[src/rtl/branch_predictor_bht.sv]
// ---------------------------------------------------------------------------
// branch_predictor_bht
//
// Branch history table predictor with optional gshare indexing.
// A table of 2^INDEX_BITS saturating counters is indexed by PC bits XORed
// with a speculative global history register (ghr). Each predicted branch
// pushes {idx, ghr snapshot, prediction} into a small FIFO. When the branch
// resolves in MEM, the head entry trains the counter it was predicted from.
// On a misprediction, the FIFO is flushed and ghr is rebuilt from the
// snapshot.
//
// Parameters:
//   INDEX_BITS : log2 of table entries; index = in_addr[INDEX_BITS+1:2]
//   CTR_BITS   : counter width, prediction = counter MSB
//   HIST_BITS  : global history length (0 = pure bimodal, <= INDEX_BITS)
//   DEPTH      : pending-branch FIFO depth (power of 2, >= 2)
//
// Ports:
//   clk                    : rising-edge clock
//   rst_n                  : asynchronous active-low reset
//   branch_decode_sig      : conditional branch in decode this cycle
//   branch_mem_sig         : oldest in-flight branch resolves this cycle
//   actual_branch_decision : resolved outcome (1 = taken)
//   in_addr                : PC of the decoding branch
//   offset                 : sign-extended branch immediate
//   branch_addr            : in_addr + offset (combinational)
//   prediction             : predicted direction (combinational)
//   mispredict             : resolved outcome differs from stored prediction
//   pending_full           : FIFO holds DEPTH entries (registered)
//
// Handshake: branch_decode_sig and branch_mem_sig are single-cycle
// qualifiers without back-pressure. A decode is accepted when the FIFO is
// not full, or when a pop frees a slot in the same cycle, and no mispredict
// is flushing. pending_full tells the core to stop issuing branches.
// A MEM pulse while the FIFO is empty is ignored.
// ---------------------------------------------------------------------------
module branch_predictor_bht #(
  parameter int INDEX_BITS = 4,
  parameter int CTR_BITS   = 2,
  parameter int HIST_BITS  = 2,
  parameter int DEPTH      = 4
) (
  input  logic        clk,
  input  logic        rst_n,
  input  logic        branch_decode_sig,
  input  logic        branch_mem_sig,
  input  logic        actual_branch_decision,
  input  logic [31:0] in_addr,
  input  logic [31:0] offset,
  output logic [31:0] branch_addr,
  output logic        prediction,
  output logic        mispredict,
  output logic        pending_full
);

  localparam int ENTRIES = 1 << INDEX_BITS;
  // ghr keeps one bit of storage even in bimodal mode, held at zero there.
  localparam int GW = (HIST_BITS > 0) ? HIST_BITS : 1;
  localparam int PW = $clog2(DEPTH);
  localparam int CW = PW + 1;
  localparam logic [CTR_BITS-1:0] CTR_RESET = CTR_BITS'((2 ** (CTR_BITS - 1)) - 1);

  typedef struct packed {
    logic [INDEX_BITS-1:0] idx;
    logic [GW-1:0]         ghr;
    logic                  pred;
  } pend_t;

  logic [CTR_BITS-1:0]   bht_q [ENTRIES];
  logic [GW-1:0]         ghr_q;
  pend_t                 fifo_q [DEPTH];
  logic [PW-1:0]         rd_ptr_q;
  logic [PW-1:0]         wr_ptr_q;
  logic [CW-1:0]         count_q;
  logic [CW-1:0]         count_d;
  logic                  full_q;

  logic [INDEX_BITS-1:0] ghr_ext;
  logic [INDEX_BITS-1:0] idx;
  pend_t                 head;
  logic                  empty;
  logic                  pop;
  logic                  push;
  logic [CTR_BITS-1:0]   head_ctr;
  logic [CTR_BITS-1:0]   ctr_next;

  // Shift a new outcome into the history; always zero in bimodal mode.
  function automatic logic [GW-1:0] shift_hist(input logic [GW-1:0] h, input logic b);
    if (HIST_BITS == 0) begin
      return '0;
    end
    return GW'({h, b});
  endfunction

  // PC bits outside the index field do not steer the table.
  logic unused_addr_bits;
  assign unused_addr_bits = ^{in_addr[31:INDEX_BITS+2], in_addr[1:0]};

  assign ghr_ext     = INDEX_BITS'(ghr_q);
  assign idx         = in_addr[INDEX_BITS+1:2] ^ ghr_ext;
  assign prediction  = bht_q[idx][CTR_BITS-1];
  assign branch_addr = in_addr + offset;

  assign head       = fifo_q[rd_ptr_q];
  assign empty      = (count_q == '0);
  assign pop        = branch_mem_sig & ~empty;
  assign mispredict = pop & (actual_branch_decision != head.pred);
  // A mispredict squashes the younger branch decoding in the same cycle.
  assign push       = branch_decode_sig & (~full_q | pop) & ~mispredict;

  assign pending_full = full_q;

  // Saturating update of the counter that produced the head prediction.
  assign head_ctr = bht_q[head.idx];
  always_comb begin
    ctr_next = head_ctr;
    if (actual_branch_decision) begin
      if (head_ctr != '1) ctr_next = head_ctr + CTR_BITS'(1);
    end else begin
      if (head_ctr != '0) ctr_next = head_ctr - CTR_BITS'(1);
    end
  end

  always_comb begin
    count_d = count_q;
    if (mispredict) begin
      count_d = '0;
    end else if (push && !pop) begin
      count_d = count_q + CW'(1);
    end else if (pop && !push) begin
      count_d = count_q - CW'(1);
    end
  end

  // Counter table. A same-cycle read of the updated entry sees the old value.
  always_ff @(posedge clk or negedge rst_n) begin
    if (!rst_n) begin
      for (int i = 0; i < ENTRIES; i++) begin
        bht_q[i] <= CTR_RESET;
      end
    end else if (pop) begin
      bht_q[head.idx] <= ctr_next;
    end
  end

  // FIFO payload needs no reset; occupancy and pointers say what is valid.
  always_ff @(posedge clk) begin
    if (push) begin
      fifo_q[wr_ptr_q] <= '{idx: idx, ghr: ghr_q, pred: prediction};
    end
  end

  always_ff @(posedge clk or negedge rst_n) begin
    if (!rst_n) begin
      rd_ptr_q <= '0;
      wr_ptr_q <= '0;
      count_q  <= '0;
      full_q   <= 1'b0;
      ghr_q    <= '0;
    end else begin
      count_q <= count_d;
      full_q  <= (count_d == CW'(DEPTH));
      if (mispredict) begin
        rd_ptr_q <= '0;
        wr_ptr_q <= '0;
        // Repair history: snapshot taken at decode plus the real outcome.
        ghr_q    <= shift_hist(head.ghr, actual_branch_decision);
      end else begin
        if (push) begin
          wr_ptr_q <= wr_ptr_q + PW'(1);
          ghr_q    <= shift_hist(ghr_q, prediction);
        end
        if (pop) begin
          rd_ptr_q <= rd_ptr_q + PW'(1);
        end
      end
    end
  end

endmodule

[config.mk]
export PLATFORM = ihp-sg13g2
export DESIGN_NAME = branch_predictor_bht
export DESIGN_NICKNAME = d
export VERILOG_FILES = /design/src/rtl/branch_predictor_bht.sv
export SDC_FILE = /design/constraint.sdc
export NUM_CORES = 1
export LEC_CHECK = 0
export BUFFER_PORTS_ARGS = -buffer_cell sg13g2_buf_2
export CORE_MARGIN = 22
export CORE_UTILIZATION = 58
export CTS_CLUSTER_SIZE = 7
export DETAILED_ROUTE_END_ITERATION = 8
export HOLD_SLACK_MARGIN = 0.06
export PLACE_DENSITY = 0.84
export SETUP_SLACK_MARGIN = 0.1
export SLEW_MARGIN = 20
export SYNTH_ARGS = -nofsm -noshare
export SYNTH_HDL_FRONTEND = slang
export SYNTH_SLANG_ARGS = --single-unit
[constraint.sdc]
create_clock -name clk -period 2.92 [get_ports clk]
set_input_delay 0.584 -clock clk [delete_from_list [all_inputs] [get_ports clk]]
set_output_delay 0.584 -clock clk [all_outputs]
set_load 0.02 [all_outputs]
==> reports/summary.txt, run 1 <==
Fin Hold WS - 0.317 ns
Tap Cells - 0
Portion of the post-synthesis area used by sequential elements - 0.359
Commonest non-fill, non-tap cell in the layout - sg13g2_buf_2
Clock transition at the registers of the reported paths - 0.03 ns
Post-Synthesis Cells - 543
Final hold violations - 0
Final setup violating endpoints - 6
Standard cell area after detailed placement - 0.0102 mm2
Count of hold-fix buffers inserted at cts - 0
Critical path destination - branch_addr[31]
Max transition margin - 0.825
Setup skew after layout - 0.00701 ns
Final core utilization - 0.753
Slew at the pin closest to its max-slew limit - 0.438 ns
Seq pwr share - 0.429
Switching power of the nets - 0.00143 W
Clk pwr share - 0.149
Detailed-routing iteration count for the pre-antenna-repair pass - 4
Clock latency at the later pin of the worst-skew pair - 0.34 ns
Critical path class - in2out
Sw Ratio - 0.306
Total via count in the routed design - 4,902
Family with the most delay on the worst path - simple AND/OR/NAND/NOR gates
RSZ-0062 raised after global routing - yes
Die X - 169 um
Number of cells in the design after placement - 697
Register bit total from synthesis - 66
First-pass GRT wire length - 29,900 um
WHS Path Cells - 1
Maximum count of clock buffers along a single path - 2
Port bufs - 103
CP Capture Type - output pin
Total power density per cell area - 413 mW/mm2
LEAKAGE - 324 nW
Count of final max-slew check failures - 0
Largest stage delay on the critical path - 0.24 ns
Worst-path fanout max - 6
Area of all sequential standard cells - 0.00323 mm2
Maximum number of pins on one net before global-route repair - 17
Internal power consumption - 0.00325 W
Max H-tree Level - 4
Status - finished, violations left
Number of different library cells in the post-synthesis netlist - 34
CORE AREA - 0.0150 mm2
Post-synth design cell area - 0.00901 mm2
Total length of routed wires - 21,400 um
Yosys warning total - 1
Area used by multi-input combinational logic - 0.00545 mm2
Comb power frac - 0.423
Tcrit/Tclk final - 1.05
TritonCTS clock tree - built
Finished Layout Cells - 763
Remaining number of nets flagged by the antenna check after routing - 0
Routed wire length per instance - 28.0 um
Startpoint of the worst-slack reg-to-reg timing path - rd_ptr_q[0]
Critical path depth in cells - 14
Setup slack of the most critical reg-to-reg path - 0.59 ns
DRC viols - 0
Residual overflow from global routing - 0
Number of inserted diodes - 0
Failing checks - max-fanout violations, negative setup slack
Total power - 0.00468 W
Synthesis-to-layout area growth - 25.7%
Layout fillers - 603
Share of final-layout standard cells stronger than drive strength 1 - 0.215
Initial core utilization - 0.599
Clock Tree Root - sg13g2_buf_4
Initial drt markers - 350
Number of buffers created by CTS - 17
Height of the chip - 169 um
Post-layout min period - 3.06 ns
Smallest setup slack after layout - -0.136 ns
GP Congestion - 0.579
Crit path required time - 2.34 ns
# clock sinks - 66
Max Freq - 0.327 GHz
Hold crit path type - reg2reg
Number of max-cap violations - 0
Bufs and invs on worst path - 3
Number of max-fanout violations in the final report - 1
Commonest non-fill, non-tap cells in the layout - sg13g2_buf_2, sg13g2_buf_1, sg13g2_dfrbpq_1, sg13g2_mux2_1, sg13g2_nor2_1
DP HPWL - 14,900 um
Launch instance of the worst min-delay path - fifo_q[3][1]
Cell type of the slowest stage on the worst timing path - sg13g2_a221oi_1
Critical path startpoint - offset[4]
VDD IR max - 5.52 mV
Vias in the first global route - 4,476
Number of vias per cell after detailed routing - 6.42
Rows - 32
Global routing usage summed across all routing layers - 0.0914
Avg Cell Area, Syn - 16.6 um2
CP cell instances - buf_2 -> xnor2_1 -> nor3_1 -> nand4_1 -> a21oi_2 -> o21ai_1 -> nand4_1 -> a221oi_1 -> a221oi_1 -> buf_1 -> nor4_1 -> or4_2 -> nor4_2 -> buf_2
I/O pin count - 104
Category of the worst setup path launch point - input pin
Number of nets in the finished design - 820
Arrival time reported for the critical path endpoint - 2.47 ns
Cells on worst reg2reg path - 7
Final standard cell area without fillers - 0.0113 mm2
Initial antenna violation count - 0
Full die area - 0.0284 mm2
R2r endpoint - bht_q[14]
## power groups by stage
stage,Combinational (W),Sequential [W],Clock [W]
after floorplan,0.00150,0.00191,0
after global placement,0.00178,0.00199,0
after detailed placement,0.00185,0.00201,0
after CTS,0.00189,0.00200,0.000695
after global routing,0.00210,0.00203,0.000735
final,0.00198,0.00201,0.000695
## layer usage
metal / GRT usage / wire, um / vias up
Metal3: 0.117 / 7760 / 215
Metal4: 0.00527 / 1640 / 2
Metal5: 0 / 1 / -
Metal2: 0.262 / 12000 / 2311
Metal1: - / - / 2374
## timing repair
action / CTS / global route
setup buffers: 11 / 24
resized for setup: 13 / 40
pin swaps: 24 / 40
setup endpoints to repair: 8 / 19
## area by class of cell
| cell class | instances | share of cell area |
|---|---|---|
| inverters | 17 | 0.00817 |
| multi-input cells | 422 | 0.481 |
| flip-flops and latches | 66 | 0.286 |
| repair buffers | 203 | 0.168 |
| clock inverters | 14 | 0.00673 |
| clock buffers | 17 | 0.0346 |
| tie cells | 24 | 0.0154 |
## synthesized netlist by cell type
library cell | instances | area [um2]
sg13g2_a21o_1 | 18 | 229
sg13g2_or4_2 | 1 | 16.3
sg13g2_nor2_1 | 64 | 464
sg13g2_and3_1 | 1 | 12.7
sg13g2_inv_1 | 17 | 92.5
sg13g2_a21oi_1 | 24 | 218
sg13g2_buf_4 | 4 | 58.1
sg13g2_nand3_1 | 13 | 118
sg13g2_dfrbpq_1 | 66 | 3230
sg13g2_buf_8 | 4 | 94.3
sg13g2_xnor2_1 | 44 | 639
sg13g2_or3_1 | 3 | 38.1
sg13g2_nand4_1 | 5 | 54.4
sg13g2_nor4_1 | 6 | 65.3
sg13g2_xor2_1 | 26 | 377
sg13g2_and2_1 | 9 | 81.6
sg13g2_nor2_2 | 1 | 10.9
sg13g2_buf_2 | 7 | 63.5
sg13g2_mux4_1 | 20 | 762
sg13g2_buf_1 | 22 | 160
sg13g2_a22oi_1 | 10 | 108
sg13g2_tiehi | 1 | 7.26
sg13g2_nand2b_1 | 10 | 90.7
sg13g2_a21oi_2 | 1 | 14.5
sg13g2_nor2b_1 | 9 | 81.6
sg13g2_nor4_2 | 1 | 21.8
sg13g2_o21ai_1 | 31 | 281
sg13g2_nand2_1 | 27 | 196
sg13g2_nand3b_1 | 3 | 38.1
sg13g2_mux2_1 | 53 | 962
sg13g2_nor3_1 | 25 | 227
sg13g2_a221oi_1 | 6 | 87.1
sg13g2_or2_1 | 10 | 90.7
sg13g2_and4_1 | 1 | 14.5
## registers in the layout, summed over array words and instances, names as in the netlist
register and count:
rd_ptr_q 2, wr_ptr_q 2, count_q 3, bht_q 32
pending_full 1, ghr_q 2, fifo_q 24
## logic make-up (layout without fill, tap and decap cells)
kind of cell | after synthesis | count (layout) | synth area share
buffers and inverters | 54 | 251 | 0.0520
xor gates and xnor gates | 70 | 70 | 0.113
and+or+nand+nor | 189 | 189 | 0.180
muxes | 73 | 73 | 0.191
AOI/OAI and AO/OA | 90 | 90 | 0.104
other | 1 | 24 | 0.000806
DFF | 66 | 66 | 0.359
## stage by stage
step | worst slack, ns | TNS [ns]
floorplan | 0.126 | 0
global placement | 0.00336 | 0
detailed placement | -0.0698 | -0.232
CTS | 0.00639 | 0
global route | -0.279 | -2.08
finish | -0.136 | -0.492
## how the worst min path moves through the flow
| stage | endpoint |
|---|---|
| floorplan | fifo_q[3][3] |
| global placement | fifo_q[3][3] |
| finish | fifo_q[3][1] |
| global route | bht_q[8] |
| CTS | fifo_q[3][3] |
| detailed placement | fifo_q[3][3] |
Note: power is estimated with default switching activity, not from simulation.
==> run 2: changes to the inputs <==
Settings changed: CORE_ASPECT_RATIO set to 2.
==> run 2 against run 1 <==
The run still ends with max-fanout violations, negative setup slack unresolved. Clock skew increased by 0.0022 ns. Maximum frequency barely moved. Combinational power about the same. Register-to-register slack got worse by 0.08 ns. Critical path type unchanged. Wire length is 1.8% higher. Worst setup slack lost 0.0022 ns. Final area is 3.8% higher. Clock power is 68% higher. Utilization is 1.7 points higher. First-iteration DRC count up 16%. Highest routed layer is now Metal4. Via count is 0.39% higher. Sequential power is essentially flat.
==> reports/summary.txt, run 2 (synthesis gave the netlist of run 1 again) <==
Status - finished, violations left
Layout fillers - 603 (unchanged)
Final setup violating endpoints - 6 (unchanged)
Crit path required time - 2.34 ns (about the same)
WHS Path Cells - 2 (+1)
First-pass GRT wire length - 32,400 um (+8.4%)
Total via count in the routed design - 4,921 (+0.39%)
Initial antenna violation count - 0 (unchanged)
Hold crit path type - reg2reg
Total power density per cell area - 439 mW/mm2 (+6.2%)
Final hold violations - 0 (unchanged)
Maximum number of pins on one net before global-route repair - 17 (unchanged)
# clock sinks - 66 (unchanged)
Number of buffers created by CTS - 17 (unchanged)
Tcrit/Tclk final - 1.05 (about the same)
DP HPWL - 17,000 um (+14%)
Family with the most delay on the worst path - buffers and inverters
Metal3 track demand over resource in global routing - 0.124 (+0.00754)
Count of final max-slew check failures - 0 (unchanged)
Total power - 0.00516 W (+10%)
Category of the worst setup path launch point - input pin
Port bufs - 103 (unchanged)
Most frequent cell on the critical path - sg13g2_buf_1
Final core utilization - 0.769 (+0.0166)
Global routing Metal4 resource utilization - 0.00935 (+0.00409)
Comb power frac - 0.385 (-0.038)
Number of max-fanout violations in the final report - 1 (unchanged)
Initial drt markers - 405 (+16%)
Routed wire length per instance - 27.8 um (-0.59%)
Largest stage delay on the critical path - 0.22 ns (-0.02 ns)
DRC viols - 0 (unchanged)
Detailed-routing iteration count for the pre-antenna-repair pass - 4 (unchanged)
Top Registers - bht_q: 32 flops, fifo_q: 24 flops, count_q: 3 flops
CP Capture Type - output pin
Share of final-layout standard cells stronger than drive strength 1 - 0.211 (-0.00367)
VDD IR max - 7.43 mV (+35%)
Critical path depth in cells - 19 (+5)
Fin Hold WS - 0.296 ns (-0.0214 ns)
Full die area - 0.0291 mm2 (+2.3%)
Sw Ratio - 0.291 (-0.0151)
Max transition margin - 0.813 (-0.0128)
Maximum count of clock buffers along a single path - 2 (unchanged)
Finished Layout Cells - 781 (+2.4%)
Total length of routed wires - 21,700 um (+1.8%)
Cells on worst reg2reg path - 8 (+1)
Die X - 132 um (-22%)
Global routing usage summed across all routing layers - 0.101 (+0.00911)
Number of max-cap violations - 0 (unchanged)
Post-layout min period - 3.06 ns (+0.00215 ns)
Residual overflow from global routing - 0 (unchanged)
RSZ-0062 raised after global routing - yes
I/O pin count - 104 (unchanged)
Remaining number of nets flagged by the antenna check after routing - 0 (unchanged)
GP Congestion - 0.621 (+7.2%)
Number of nets in the finished design - 838 (+2.2%)
Global routing usage on Metal2 - 0.291 (+0.0296)
Register bank with the most flops - bht_q
Synthesis-to-layout area growth - 30.5%
Tap Cells - 0 (unchanged)
Internal power consumption - 0.00366 W (+13%)
Arrival time reported for the critical path endpoint - 2.47 ns (about the same)
Bufs and invs on worst path - 8 (+5)
Number of vias per cell after detailed routing - 6.30 (-1.9%)
Height of the chip - 220 um (+31%)
Clock transition at the registers of the reported paths - 0.03 ns (about the same)
Global route hottest layer - Metal2
Clock Tree Root - sg13g2_buf_8
Number of inserted diodes - 0 (unchanged)
LEAKAGE - 322 nW (-0.62%)
Commonest non-fill, non-tap cells in the layout - sg13g2_buf_2, sg13g2_buf_1, sg13g2_dfrbpq_1, sg13g2_nor2_1, sg13g2_mux2_1
Switching power of the nets - 0.00150 W (+4.8%)
Initial core utilization - 0.590 (-0.00925)
Failing checks - max-fanout violations, negative setup slack
Smallest setup slack after layout - -0.138 ns (-0.00215 ns)
Setup skew after layout - 0.00917 ns (+0.00216 ns)
Slew at the pin closest to its max-slew limit - 0.470 ns (+0.0320 ns)
Rows - 46 (+44%)
TritonCTS clock tree - built
Max Freq - 0.327 GHz (about the same)
Cell type of the slowest stage on the worst timing path - sg13g2_a221oi_1
Vias in the first global route - 4,582 (+2.4%)
Flip-flop count of the largest register after layout - 32 (unchanged)
Seq pwr share - 0.388 (-0.041)
Clock latency at the later pin of the worst-skew pair - 0.29 ns (-0.05 ns)
Number of cells in the design after placement - 731 (+4.9%)
Post-Place Setup Slack - -0.225 ns (-0.155 ns)
Commonest non-fill, non-tap cell in the layout - sg13g2_buf_2
CP cell instances - buf_8 -> xnor2_1 -> nor4_2 -> a221oi_1 -> o21ai_1 -> buf_2 -> o21ai_1 -> nand4_1 -> a221oi_1 -> buf_1 -> buf_1 -> buf_1 -> buf_1 -> buf_2 -> nor2_2 -> nor2_2 -> a21oi_1 -> xnor2_1 -> buf_2
Worst-path fanout max - 3 (-3)
Max H-tree Level - 4 (unchanged)
Clk pwr share - 0.227 (+0.078)
Critical path class - in2out
CORE AREA - 0.0153 mm2 (+1.6%)
[run 2: cell count changes in the layout (fill, tap and decap cells not counted), sizes merged]
| cell | before | now |
|---|---|---|
| buf | 220 | 238 |
[run 2: metal layers]
metal,share of wire,wire length [um],vias to the layer above
Metal1,-,-,2420
Metal2,0.57,12300,2293
Metal3,0.37,7980,208
Metal4,0.067,1460,0
Metal5,0,0,-
[run 2: worst reg2reg max path: stages (launching register included)]
cell and delay [ns]:
sg13g2_dfrbpq_1 0.30, sg13g2_buf_1 0.23, sg13g2_mux4_1 0.30, sg13g2_buf_4 0.19, sg13g2_mux4_1 0.26, sg13g2_mux4_1 0.26
sg13g2_o21ai_1 0.37, sg13g2_buf_1 0.23, sg13g2_mux2_1 0.13
[run 2: timing repair]
item,CTS,global route
gates resized for setup,29,14
setup buffers,11,8
hold buffers,0,0
endpoints found under the setup margin,12,16
pin swaps,25,14
[run 2: power by group through the flow]
stage               Clock [W]  Sequential [W]  Combinational (W)
finish                0.00117         0.00200            0.00199
floorplan                   0         0.00191            0.00150
global route          0.00122         0.00203            0.00213
global placement            0         0.00198            0.00183
CTS                   0.00118         0.00200            0.00196
detailed placement          0         0.00201            0.00189
[run 2: final cells by class]
class,count,area [um2],area share
Clock buffer,17,749,0.0638
Clock inverter,14,76.2,0.00648
Inverter,17,92.5,0.00787
Multi-Input combinational cell,422,5420,0.461
Sequential cell,66,3230,0.275
Tie cell,24,174,0.0148
Timing Repair Buffer,221,2010,0.171
[run 2: final timing paths]
| path | slack, ns | to | start |
|---|---|---|---|
| worst max-delay path | -0.14 | branch_addr[28] | offset[11] |
| worst min-delay path | 0.30 | ghr_q[1] | ghr_q[1] |
| worst max register to register | 0.51 | bht_q[20] | rd_ptr_q[0] |
| worst min register to register | 0.30 | ghr_q[1] | ghr_q[1] |
| max in group asynchronous | 1.89 | bht_q[7] | rst_n |
| min in group asynchronous | 0.49 | bht_q[31] | rst_n |
[run 2: stage by stage]
| step | instance area, um2 | setup TNS (ns) |
|---|---|---|
| after floorplan | 9180 | 0 |
| after global placement | 10500 | -0.412 |
| after detailed placement | 10500 | -0.618 |
| after CTS | 11600 | -0.152 |
| after global routing | 11800 | -2.26 |
| final | 11800 | -0.583 |
==> run 3: changes to the inputs <==
Settings changed: ABC_AREA set to 1, CAP_MARGIN set to 20, CORE_UTILIZATION 58 to 57, SETUP_SLACK_MARGIN 0.1 to not set.
==> run 3 against run 2 <==
Total power decreased by 1.5%. Die area decreased by 3.9%. Utilization increased by 1.4 points. Combinational power decreased by 4%. Synthesized cell count increased by 23%. The run still ends with max-fanout violations, negative setup slack unresolved. Via count increased by 17%.
==> reports/summary.txt, run 3 <==
Post-synth design cell area - 0.00839 mm2 (-6.9%)
Clock latency at the later pin of the worst-skew pair - 0.30 ns (about the same)
Yosys warning total - 1 (unchanged)
Arrival time reported for the critical path endpoint - 2.87 ns (+0.40 ns)
Number of max-cap violations - 0 (unchanged)
Clock Tree Root - sg13g2_buf_8
Number of different library cells in the post-synthesis netlist - 26 (-24%)
First-pass GRT wire length - 40,400 um (+24%)
GP Congestion - 0.585 (-5.7%)
Register bank with the most flops - bht_q
Total power density per cell area - 447 mW/mm2 (+1.7%)
Smallest setup slack after layout - -0.534 ns (-0.396 ns)
Cell taking the most area after synthesis - sg13g2_dfrbpq_1
Initial core utilization - 0.577 (-0.0125)
Rows - 45 (-2.2%)
Status - finished, violations left
# clock sinks - 66 (unchanged)
Share of final-layout standard cells stronger than drive strength 1 - 0.200 (-0.0117)
Max Freq - 0.290 GHz (-11%)
Crit path required time - 2.34 ns (about the same)
Height of the chip - 216 um (-2.1%)
Maximum count of clock buffers along a single path - 2 (unchanged)
Max transition margin - 0.783 (-0.0300)
Area used by multi-input combinational logic - 0.00469 mm2 (-13%)
Flip-flop count of the largest register after layout - 32 (unchanged)
Commonest non-fill, non-tap cell in the layout - sg13g2_nand2_1
Layout fillers - 587 (-2.7%)
Failing checks - max-fanout violations, negative setup slack
Final hold violations - 0 (unchanged)
Register bit total from synthesis - 66 (unchanged)
Initial drt markers - 405 (unchanged)
Vias in the first global route - 5,795 (+26%)
Clock transition at the registers of the reported paths - 0.03 ns (about the same)
Avg Cell Area, Syn - 12.6 um2 (-24%)
Ranking of synthesized cells by instance count - sg13g2_nand2_1, sg13g2_nor2_1, sg13g2_inv_1
Hold crit path type - reg2reg
Slew at the pin closest to its max-slew limit - 0.545 ns (+0.0753 ns)
Count of final max-slew check failures - 0 (unchanged)
Commonest non-fill, non-tap cells in the layout - sg13g2_nand2_1, sg13g2_buf_1, sg13g2_buf_2, sg13g2_inv_1, sg13g2_nor2_1
Family with the most delay on the worst path - simple AND/OR/NAND/NOR gates
CORE AREA - 0.0145 mm2 (-4.8%)
Post-Synthesis Cells - 667 (+23%)
Area share of the leading cell type in the synthesized netlist - 0.385 (+0.0265)
TritonCTS clock tree - built
Number of nets in the finished design - 999 (+19%)
Synth area leaders - sg13g2_dfrbpq_1, sg13g2_nand2_1, sg13g2_nor2_1
DRC viols - 0 (unchanged)
Number of vias per cell after detailed routing - 6.14 (-2.6%)
Number of max-fanout violations in the final report - 1 (unchanged)
Cell type of the slowest stage on the worst timing path - sg13g2_o21ai_1
Setup skew after layout - 0.0183 ns (+0.00914 ns)
Max H-tree Level - 4 (unchanged)
Global routing usage summed across all routing layers - 0.132 (+0.0316)
Total length of routed wires - 25,400 um (+17%)
Top Registers - bht_q: 32 flops, fifo_q: 24 flops, count_q: 3 flops
Routed wire length per instance - 26.9 um (-3.2%)
Post-Place Setup Slack - -0.271 ns (-0.0462 ns)
Residual overflow from global routing - 0 (unchanged)
DP HPWL - 15,000 um (-12%)
I/O pin count - 104 (unchanged)
Number of inserted diodes - 0 (unchanged)
Worst-path fanout max - 3 (unchanged)
Detailed-routing iteration count for the pre-antenna-repair pass - 5 (+1)
CP Capture Type - output pin
Synthesis-to-layout area growth - 35.7%
Tap Cells - 0 (unchanged)
Total via count in the routed design - 5,781 (+17%)
Remaining number of nets flagged by the antenna check after routing - 0 (unchanged)
Number of buffers created by CTS - 17 (unchanged)
Area of all sequential standard cells - 0.00323 mm2 (unchanged)
Die X - 130 um (-1.8%)
LEAKAGE - 294 nW (-8.7%)
Setup slack of the most critical reg-to-reg path - 0.39 ns (-0.12 ns)
Final standard cell area without fillers - 0.0114 mm2 (-3.2%)
Full die area - 0.0280 mm2 (-3.9%)
Maximum number of pins on one net before global-route repair - 17 (unchanged)
Post-layout min period - 3.45 ns (+0.396 ns)
VDD IR max - 5.13 mV (-31%)
Predominant post-synthesis flop cell - sg13g2_dfrbpq_1
Count of hold-fix buffers inserted at cts - 0 (unchanged)
Critical path class - in2out
Most frequent cell on the critical path - sg13g2_nand2_2
Largest stage delay on the critical path - 0.13 ns (-0.09 ns)
Portion of the post-synthesis area used by sequential elements - 0.385 (+0.0265)
Category of the worst setup path launch point - input pin
Bufs and invs on worst path - 3 (-5)
RSZ-0062 raised after global routing - yes
Standard cell area after detailed placement - 0.00982 mm2 (-6.3%)
Final setup violating endpoints - 14 (+8)
Tcrit/Tclk final - 1.18 (+0.136)
Port bufs - 103 (unchanged)
Most frequent cell after synthesis - sg13g2_nand2_1
Initial antenna violation count - 0 (unchanged)
==> run 3: metal layers <==
layer,track usage,routed length (um)
Metal5,0,31
Metal4,0.0742,4820
Metal2,0.378,13100
Metal3,0.126,7460
==> run 3: worst paths after layout <==
check,startpoint,end,cells past startpoint
worst max-delay path,in_addr[0],branch_addr[30],34
max in group asynchronous,rst_n,bht_q[13],4
min in group asynchronous,rst_n,bht_q[4],1
worst min register to register,bht_q[14],bht_q[14],2
worst min-delay path,bht_q[14],bht_q[14],2
worst max register to register,rd_ptr_q[0],bht_q[24],16
==> run 3: logic make-up after synthesis <==
logic type / count (synthesis) / synth area share
AOI/OAI and AO/OA: 132 / 0.147
xor gates and xnor gates: 35 / 0.0606
buffers and inverters: 84 / 0.0584
DFF: 66 / 0.385
muxes: 7 / 0.0151
other: 1 / 0.000865
and+or+nand+nor: 342 / 0.333
==> run 3: through the flow <==
step / setup TNS [ns] / hold WS (ns) / utilization / power [W] / cells
floorplan: -0.0429 / 0.268 / - / 0.00307 / 690
global placement: -0.589 / 0.280 / 0.676 / 0.00355 / 840
detailed placement: -1.16 / 0.284 / 0.676 / 0.00362 / 840
CTS: -2.79 / 0.293 / 0.828 / 0.00490 / 1051
global route: -6.10 / 0.303 / 0.783 / 0.00530 / 942
finish: -3.88 / 0.289 / 0.783 / 0.00508 / 942
==> run 3: final cells by class <==
class | instances | share of cell area
inverter | 71 | 0.0341
clock inverter | 14 | 0.00670
sequential | 66 | 0.284
tie | 24 | 0.0153
clock buffer | 17 | 0.0658
multi-input combinational | 516 | 0.412
timing repair buffer | 234 | 0.182
==> run 3: tightest hold or removal path: stages, from the launching register on <==
cell	delay (ns)
sg13g2_dfrbpq_1	0.17
sg13g2_nand2_1	0.04
sg13g2_o21ai_1	0.04
==> run 3: repair_timing <==
action,CTS,global route
resized for setup,8,23
pin swaps,2,10
setup buffers,180,18
setup endpoints to repair,8,25
==> run 3: power by group <==
part           internal [W]  switching (W)
clock network      0.000833       0.000368
registers           0.00178       0.000184
logic              0.000636        0.00128
